<file path="src/rtl/gates_pkg.sv">
// +----------------------------------------------------------------------+
// | gates_pkg: shared constants and types for reg_gates / gates_core.    |
// | Optional macro: GATES_EXT_EN (adds XOR/NAND/NOR/XNOR result fields). |
// | Revision: 1.0                                                        |
// +----------------------------------------------------------------------+
`default_nettype none

package gates_pkg;

  localparam int GATES_DEFAULT_WIDTH = 1;
  localparam int GATES_MAX_WIDTH     = 64;

  // Results clear to zero; outputNot included, so it does not reset to ~0.
  localparam logic [GATES_MAX_WIDTH-1:0] GATES_RESULT_RST = '0;

`ifdef GATES_EXT_EN
  typedef struct packed {
    logic [GATES_MAX_WIDTH-1:0] res_or;
    logic [GATES_MAX_WIDTH-1:0] res_and;
    logic [GATES_MAX_WIDTH-1:0] res_not;
    logic [GATES_MAX_WIDTH-1:0] res_xor;
    logic [GATES_MAX_WIDTH-1:0] res_nand;
    logic [GATES_MAX_WIDTH-1:0] res_nor;
    logic [GATES_MAX_WIDTH-1:0] res_xnor;
  } gates_result_t;
`endif

endpackage

`default_nettype wire

</file>
<file path="src/rtl/gates_core.sv">
// +----------------------------------------------------------------------+
// | gates_core: combinational bit-wise gate functions of two operands.   |
// | Optional macro: GATES_EXT_EN (XOR/NAND/NOR/XNOR outputs).            |
// | Revision: 1.0                                                        |
// +----------------------------------------------------------------------+
`default_nettype none

module gates_core
  import gates_pkg::*;
#(
  parameter int WIDTH = GATES_DEFAULT_WIDTH
) (
  input  logic [WIDTH-1:0] a_i,
  input  logic [WIDTH-1:0] b_i,
`ifdef GATES_EXT_EN
  output logic [WIDTH-1:0] xor_o,
  output logic [WIDTH-1:0] nand_o,
  output logic [WIDTH-1:0] nor_o,
  output logic [WIDTH-1:0] xnor_o,
`endif
  output logic [WIDTH-1:0] or_o,
  output logic [WIDTH-1:0] and_o,
  output logic [WIDTH-1:0] not_o
);

  assign or_o  = a_i | b_i;
  assign and_o = a_i & b_i;
  assign not_o = ~a_i;

`ifdef GATES_EXT_EN
  assign xor_o  = a_i ^ b_i;
  assign nand_o = ~(a_i & b_i);
  assign nor_o  = ~(a_i | b_i);
  assign xnor_o = ~(a_i ^ b_i);
`endif

endmodule

`default_nettype wire

</file>
<file path="src/rtl/reg_gates.sv">
// +----------------------------------------------------------------------+
// | reg_gates: registered (or bypassed) bit-wise OR/AND/NOT gate block.  |
// | Optional macro: GATES_EXT_EN (adds XOR/NAND/NOR/XNOR outputs).       |
// | Revision: 1.0                                                        |
// +----------------------------------------------------------------------+
`default_nettype none

module reg_gates
  import gates_pkg::*;
#(
  parameter int WIDTH      = GATES_DEFAULT_WIDTH,
  parameter bit REGISTERED = 1'b1
) (
  input  logic             clk,
  input  logic             rst,
  input  logic [WIDTH-1:0] inA,
  input  logic [WIDTH-1:0] inB,
  input  logic             inValid,
  output logic [WIDTH-1:0] outputOr,
  output logic [WIDTH-1:0] outputAnd,
  output logic [WIDTH-1:0] outputNot,
`ifdef GATES_EXT_EN
  output logic [WIDTH-1:0] outputXor,
  output logic [WIDTH-1:0] outputNand,
  output logic [WIDTH-1:0] outputNor,
  output logic [WIDTH-1:0] outputXnor,
`endif
  output logic             outValid
);

  localparam logic [WIDTH-1:0] RST_VAL = GATES_RESULT_RST[WIDTH-1:0];

  logic [WIDTH-1:0] or_w, and_w, not_w;
`ifdef GATES_EXT_EN
  logic [WIDTH-1:0] xor_w, nand_w, nor_w, xnor_w;
`endif

  gates_core #(.WIDTH(WIDTH)) u_core (
    .a_i   (inA),
    .b_i   (inB),
`ifdef GATES_EXT_EN
    .xor_o (xor_w),
    .nand_o(nand_w),
    .nor_o (nor_w),
    .xnor_o(xnor_w),
`endif
    .or_o  (or_w),
    .and_o (and_w),
    .not_o (not_w)
  );

  generate
    if (REGISTERED) begin : g_registered
      logic [WIDTH-1:0] or_d, and_d, not_d;
      logic [WIDTH-1:0] or_q, and_q, not_q;
      logic             valid_q;
`ifdef GATES_EXT_EN
      logic [WIDTH-1:0] xor_d, nand_d, nor_d, xnor_d;
      logic [WIDTH-1:0] xor_q, nand_q, nor_q, xnor_q;
`endif

      // Result registers only load on a valid cycle; otherwise they hold.
      always_comb begin
        or_d  = inValid ? or_w  : or_q;
        and_d = inValid ? and_w : and_q;
        not_d = inValid ? not_w : not_q;
`ifdef GATES_EXT_EN
        xor_d  = inValid ? xor_w  : xor_q;
        nand_d = inValid ? nand_w : nand_q;
        nor_d  = inValid ? nor_w  : nor_q;
        xnor_d = inValid ? xnor_w : xnor_q;
`endif
      end

      always_ff @(posedge clk or posedge rst) begin
        if (rst) begin
          or_q    <= RST_VAL;
          and_q   <= RST_VAL;
          not_q   <= RST_VAL;
          valid_q <= 1'b0;
`ifdef GATES_EXT_EN
          xor_q   <= RST_VAL;
          nand_q  <= RST_VAL;
          nor_q   <= RST_VAL;
          xnor_q  <= RST_VAL;
`endif
        end else begin
          or_q    <= or_d;
          and_q   <= and_d;
          not_q   <= not_d;
          valid_q <= inValid;
`ifdef GATES_EXT_EN
          xor_q   <= xor_d;
          nand_q  <= nand_d;
          nor_q   <= nor_d;
          xnor_q  <= xnor_d;
`endif
        end
      end

      assign outputOr  = or_q;
      assign outputAnd = and_q;
      assign outputNot = not_q;
      assign outValid  = valid_q;
`ifdef GATES_EXT_EN
      assign outputXor  = xor_q;
      assign outputNand = nand_q;
      assign outputNor  = nor_q;
      assign outputXnor = xnor_q;
`endif
    end else begin : g_bypass
      assign outputOr  = or_w;
      assign outputAnd = and_w;
      assign outputNot = not_w;
      assign outValid  = inValid;
`ifdef GATES_EXT_EN
      assign outputXor  = xor_w;
      assign outputNand = nand_w;
      assign outputNor  = nor_w;
      assign outputXnor = xnor_w;
`endif
    end
  endgenerate

endmodule

`default_nettype wire

</file>
<file path="config.mk">
export PLATFORM = ihp-sg13g2
export DESIGN_NAME = reg_gates
export DESIGN_NICKNAME = d
export VERILOG_FILES = /design/src/rtl/gates_pkg.sv /design/src/rtl/gates_core.sv /design/src/rtl/reg_gates.sv
export SDC_FILE = /design/constraint.sdc
export NUM_CORES = 1
export LEC_CHECK = 0
export BUFFER_PORTS_ARGS = -buffer_cell sg13g2_buf_2
export CELL_PAD_IN_SITES_DETAIL_PLACEMENT = 1
export CELL_PAD_IN_SITES_GLOBAL_PLACEMENT = 2
export CORE_AREA = 22 22 85 88
export DETAILED_ROUTE_END_ITERATION = 8
export DIE_AREA = 0 0 107 110
export PLACE_DENSITY_LB_ADDON = 0.1
export REMOVE_ABC_BUFFERS = 1
export SLEW_MARGIN = 20
export SYNTH_ARGS = -nofsm -noshare
export SYNTH_HDL_FRONTEND = slang
export SYNTH_SLANG_ARGS = --single-unit
</file>
<file path="constraint.sdc">
create_clock -name clk -period 1.05 [get_ports clk]
set_input_delay 0.0525 -clock clk [delete_from_list [all_inputs] [get_ports clk]]
set_output_delay 0.0525 -clock clk [all_outputs]
set_load 0.005 [all_outputs]
</file>
Word level (Yosys, flattened, before mapping)
Cells that the tools add are included.
{ "word_totals": {"ff_bits": 4, "in_bits": 5, "output_inout_bits": 4, "wordCells": 7} }
{ "op_classes": {"bitwise_logic": 3} }
{ "op_table": {"columns": ["cell", "count"], "rows": [
  ["1-bit bitwise AND", 1],
  ["1-bit NOT", 1],
  ["1-bit OR", 1]
]} }

Longest topological paths before layout
Gate-level depths: netlist of run 1.
{ "logic_depth": {"word_depth": 1, "ltp_mapped": 2, "mapped_depth_nobuf": 2} }

By module
From an unflattened synthesis of run 1, not the netlist that was laid out.
{ "unflattened": {"hier_cells": 11, "area_unflattened_um2": 279.4} }
{ "by_module_without_submodules": {"columns": ["mod", "n_inst", "cells_each", "area_per_inst_um2", "seq_area_each_um2"], "rows": [
  ["reg_gates", 1, 8, 255.8, 196.0],
  ["gates_core", 1, 3, 23.6, 0.0]
]} }

Worst setup path after synthesis of run 1
No wires, ideal clock.
{ "synth_timing": {"kind": "register to register", "start": "reg outputOr (netlist name)", "end": "reg g_registered.or_q (netlist: outputOr)", "setup_time_ns": 0.126, "t_arrival_ns": 0.271, "required_time_ns": 0.924, "slack_ns": 0.653, "path_stages_with_launch": 3, "path_buffers": 0, "synth_period_minus_slack_ns": 0.397, "cell_sequence": "dfrbpq_1 -> inv_1 -> o21ai_1"} }
{ "synth_rtl": {"columns": ["element", "line_no", "text"], "rows": [
  ["to (signal assigned)", "reg_gates.sv:88", "or_q <= or_d;"],
  ["to (decl)", "reg_gates.sv:55", "logic [WIDTH-1:0] or_q, and_q, not_q;"]
]} }

Worst setup path in the final report of run 1
{ "layout_timing": {"start": "reg g_registered.not_q (netlist: outputNot)", "end": "out outputNot"} }
{ "layout_rtl": {"columns": ["element", "line_no", "text"], "rows": [
  ["from (decl)", "reg_gates.sv:55", null],
  ["from (signal assigned)", "reg_gates.sv:90", "not_q <= not_d;"],
  ["to (decl)", "reg_gates.sv:21", "output logic [WIDTH-1:0] outputNot,"]
]} }
No word-level cell between the ends.

==> results of run 1 <==
placed cells by master (no fill, tap or decap), drive strengths merged:
cell	Yosys	layout
dfrbpq	4	4
buf	0	11
a21oi	1	1
o21ai	3	3
nor2	1	1
nand3	1	1
inv	3	3
sequential cells by signal, indices dropped and copies added (netlist names):
name	count
outputAnd	1
outputNot	1
outputOr	1
outValid	1
logic make-up after synthesis:
family / Yosys count / share of synthesized area, %
and+or+nand+nor: 2 / 6.164
AOI/OAI and AO/OA: 4 / 13.70
DFF: 4 / 73.97
buffers and inverters: 3 / 6.164
cell type report:
class,count,area share (%)
Sequential cell,4,53.73
Timing Repair Buffer,8,19.90
Multi-Input combinational cell,6,14.43
Clock buffer,3,7.463
Inverter,3,4.478
per-layer routing:
metal	GRT usage [%]	up-vias	part of all wire, %
Metal5	0	-	0
Metal3	1.178	0	31
Metal1	-	67	-
Metal2	3.268	48	69
Metal4	0	0	0
worst paths after layout:
kind | endpoint | startpoint | cells past startpoint | slack [ns]
hold / removal | outValid | inValid | 1 | 0.05
max in group asynchronous | outValid | rst | 2 | 0.83
setup / recovery | outputNot | outputNot | 1 | 0.60
min in group asynchronous | outputNot | rst | 2 | 0.20
hold reg to reg | outputAnd | outputAnd | 2 | 0.29
setup reg to reg | outputOr | outputOr | 2 | 0.62
through the flow:
stage / cell area [µm²] / std cells / setup slack (ns)
after floorplan: 264.9 / 13 / 0.6533
after global placement: 337.5 / 21 / 0.6236
after detailed placement: 337.5 / 21 / 0.6166
after CTS: 364.7 / 24 / 0.5834
after global routing: 364.7 / 24 / 0.5665
final: 364.7 / 24 / 0.5983
where the power goes:
group	total (mW)	internal (mW)	switching (mW)
logic	0.0245	0.0123	0.0123
clock network	0.0941	0.0557	0.0382
registers	0.218	0.215	0.00298
==> results by group, run 1 <==
Power
  • Power Dens Cells: 922.5 nW/µm²
  • Design Power: 0.3364 mW
  • Maximum VDD drop: roughly 0.00059 V
  • Leak pwr: around 230 nW

Placement
  • Port Buf Inserts: 8
  • RePlAce Congestion: 0.4531
  • DP HPWL: 594.6 µm

Worst setup path
  • Crit path cell chain: buf_2
  • CP bufs+invs: 1
  • Critical path fanouts, max: 2
  • CP max stage delay: approximately 0.18 ns
  • Kind of critical path: reg2out
  • Startpoint Class: flip-flop
  • CP Data Arrival Time: 0.40 ns
  • Slowest cell on crit path: dfrbpq_1
  • Family with the most delay on the worst path: flip-flops
  • CP Capture Type: primary output
  • Critical Path RT: 1.00 ns

Routing
  • First drt pass iteration count: 2
  • Vias after detailed routing: between 100 and 150
  • Post-DR vias/cell: 4.792
  • Residual DRC count: 0
  • Avg WL per Cell: about 30 µm
  • Metal4 wire length: 0 µm
  • Wl on Metal2: 494 µm
  • Post-DRT Antenna Nets: 0
  • Final wirelength: 720 µm
  • DR WL Metal3: ~230 µm
  • DR iter-0 viols: 3

STA
  • Final worst hold slack: 0.05141 ns
  • Worst-margin pin slew: 0.1187 ns
  • Minimum clock period: 0.4517 ns
  • Worst slew margin: 95.27%
  • Max-fanout violation count: 0
  • Max Clk Rate: ~2.2 GHz
  • RSZ-0062 raised after global routing: false
  • Final Cycle Share: 43.02%
  • Endpoints failing hold: 0
  • Count of final setup violators: 0
  • Max-slew violation count: 0
  • Clk_skew: 0 ns
  • Sum of negative setup slack: 0 ns

Clock tree
  • Postcts setup bufs: 0
  • CTS-repair resized insts: 0
  • CTS H-tree lvls: 1
  • CTS tree: done
  • Worst-Skew Late Latency: 0.14 ns
  • Worst-path clk slew: 0.03 ns
  • Bufs on Longest Clock Path: 2
  • Root Driver: buf_2
  • Clk sinks: 4
  • CTS buffer count: 3
  • Cts hold-fix bufs: 0

Synthesis
  • Ys Warns: 1
  • Ranking of synthesized cells by area: dfrbpq_1 (74%), o21ai_1 (10%), inv_1 (6.2%)
  • Cell Area, Synth: 264.9 µm²
  • Register area share after synthesis: 73.97%
  • Area leader, netlist: dfrbpq_1
  • Synth cell types: 6
  • Main synth FF type: dfrbpq_1
  • Top cell type's share of synthesized area: 73.97%
  • Syn Area/Cell: 20.38 µm²
  • Synthesized instance count: 13
  • Most numerous cell in the Yosys netlist: dfrbpq_1
  • Yosys reg bits: 4
  • Post-synth top cells: dfrbpq_1 (4), inv_1 (3), o21ai_1 (3)

Global route
  • Gr ovfl total: 0
  • Number of global-route vias before repair: 132
  • Global-route wire length before repair: 1.058 mm
  • Number of antenna violations at the first check in global routing: 0
  • Largest net degree at the start of global routing: 8
  • Tot GR Track Use: 1.051%

Final layout
  • # diodes: 0
  • Final nets: 31
  • Multi-input gate area: 52.62 µm²
  • Flip-flop and latch area: 196.0 µm²
  • Filler cell count: 328
  • Share of cells above drive strength 1: 45.83%
  • Area Growth Syn to Fin: 37.67%
  • Final design utilization: under 10%

Floorplanning
  • Row Count: 17
  • Tap Cells: 0
  • Die span in y: 110 µm
  • Starting Density: between 6 and 7%
  • Die X: 107 µm
  • Die ar.: ~12,000 µm²
  • I/O pins: 9
  • Area of the core: 4041 µm²

Run
  • Max-Cap Viols: 0

Min path
  • Hold crit path type: in2reg

Run status
  • Status: finished clean
Power figures use the tool's default switching activity.
==> run 2: changes to the inputs <==
Clock period 1.05 ns to 0.8 ns, I/O delays scaled along.
==> run 2 against run 1 <==
Net effect: core utilization is the same; flip-flop and latch count is the same; routed wire length shrank 7.2%; via count grew 1.7%; non-clock buffer count is the same; critical path type unchanged; register-to-register slack lost 0.24 ns.
==> results by group, run 2 (synthesized netlist as in run 1, its figures left out) <==
Floorplanning
  • Row Count: 17
  • Starting Density: ~6.6%
  • Tap Cells: 0
  • Die X: around 110 µm
  • Die ar.: approximately 12,000 µm²
  • Die span in y: approximately 110 µm
  • I/O pins: 9
  • Area of the core: 4041 µm²

Clock tree
  • Worst-path clk slew: about 0.030 ns
  • Bufs on Longest Clock Path: 2
  • Clk sinks: 4
  • CTS H-tree lvls: 1
  • CTS buffer count: 3
  • Postcts setup bufs: 0
  • CTS tree: done
  • CTS-repair resized insts: 0
  • Worst-Skew Late Latency: 0.13 ns
  • Cts hold-fix bufs: 0
  • Root Driver: buf_2

Placement
  • Port Buf Inserts: 8
  • Dpl cells: 21
  • RePlAce Congestion: roughly 0.45

Routing
  • Avg WL per Cell: 27.83 µm
  • Post-DRT Antenna Nets: 0
  • Final wirelength: approximately 670 µm
  • Residual DRC count: 0
  • Vias after detailed routing: 117
  • Post-DR vias/cell: 4.875
  • First drt pass iteration count: 2
  • DR iter-0 viols: 10

Final layout
  • Final design utilization: a little under a tenth
  • Final nets: 31
  • # diodes: 0
  • Area Growth Syn to Fin: 37.67%
  • Final non-filler cell total: 24
  • Share of cells above drive strength 1: a little under half
  • Commonest non-fill, non-tap cell in the layout: buf_2
  • Commonest cells after routing, fill and taps aside: buf_2 (11), dfrbpq_1 (4), inv_1 (3), o21ai_1 (3)

STA
  • Final Cycle Share: 54.66%
  • Worst-margin pin slew: 0.1137 ns
  • Max Clk Rate: 2.287 GHz
  • Max-fanout violation count: 0
  • Worst slew margin: 95.47%
  • RSZ-0062 raised after global routing: false
  • Sum of negative setup slack: 0 ns
  • Max-slew violation count: 0
  • Minimum clock period: 0.4373 ns
  • Final worst hold slack: roughly 0.038 ns
  • Endpoints failing hold: 0
  • Clk_skew: 0 ns
  • Count of final setup violators: 0

Worst setup path
  • CP Capture Type: primary output
  • Crit path cell chain: buf_2
  • Startpoint Class: flip-flop
  • Critical path fanouts, max: 2
  • Kind of critical path: reg2out
  • CP Data Arrival Time: 0.40 ns
  • Critical Path RT: 0.76 ns
  • Slowest cell on crit path: dfrbpq_1
  • CP bufs+invs: 1
  • CP max stage delay: 0.18 ns
  • Family with the most delay on the worst path: flip-flops

Power
  • Leak pwr: 227.6 nW
  • Power Dens Cells: 1202 nW/µm²
  • Maximum VDD drop: 0.0004559 V

Global route
  • Number of global-route vias before repair: 126
  • Number of antenna violations at the first check in global routing: 0
  • Tot GR Track Use: less than 1%
  • Largest net degree at the start of global routing: 8
  • Global-route wire length before repair: ~1.0 mm
  • Gr ovfl total: 0

Min path
  • Hold crit path type: in2reg

Run
  • Max-Cap Viols: 0

Run status
  • Status: finished clean
run 2: cell counts in the layout (fill, tap and decap cells not counted):
No cell type changed its count.
run 2: layout make-up:
class / count / area (µm²)
Clock buffer: 3 / 27.22
Fill cell: 322 / 3676
Inverter: 3 / 16.33
Multi-Input combinational cell: 6 / 52.62
Sequential cell: 4 / 196.0
Timing Repair Buffer: 8 / 72.58
run 2: path summary, 6_finish.rpt:
kind | from | slack (ns) | depth (start not counted) | to
min in group asynchronous | rst | 0.19 | 2 | outputAnd
worst max register to register | outputOr | 0.38 | 2 | outputOr
worst max-delay path | outputNot | 0.36 | 1 | outputNot
worst min register to register | outputAnd | 0.29 | 2 | outputAnd
max in group asynchronous | rst | 0.59 | 2 | outValid
worst min-delay path | inValid | 0.04 | 1 | outValid
run 2: layer usage:
layer   vias to the layer above  wire, µm  share of wire [%]  GRT usage (%)
Metal5                        -         0                  0              0
Metal4                        0         0                  0              0
Metal3                        0       225                 34          1.115
Metal2                       50       443                 66          3.064
Metal1                       67         -                  -              -
run 2: power by group:
group,switching [mW],internal (mW)
clock,0.0474,0.0730
sequential,0.00404,0.282
combinational,0.0155,0.0161
run 2: through the flow:
stage / instance area, µm² / worst slack [ns] / power [mW]
floorplan: 264.9 / 0.4033 / 0.2965
global placement: 337.5 / 0.3852 / 0.3221
detailed placement: 337.5 / 0.3823 / 0.3218
CTS: 364.7 / 0.3466 / 0.4447
global route: 364.7 / 0.3171 / 0.4641
finish: 364.7 / 0.3627 / 0.4382
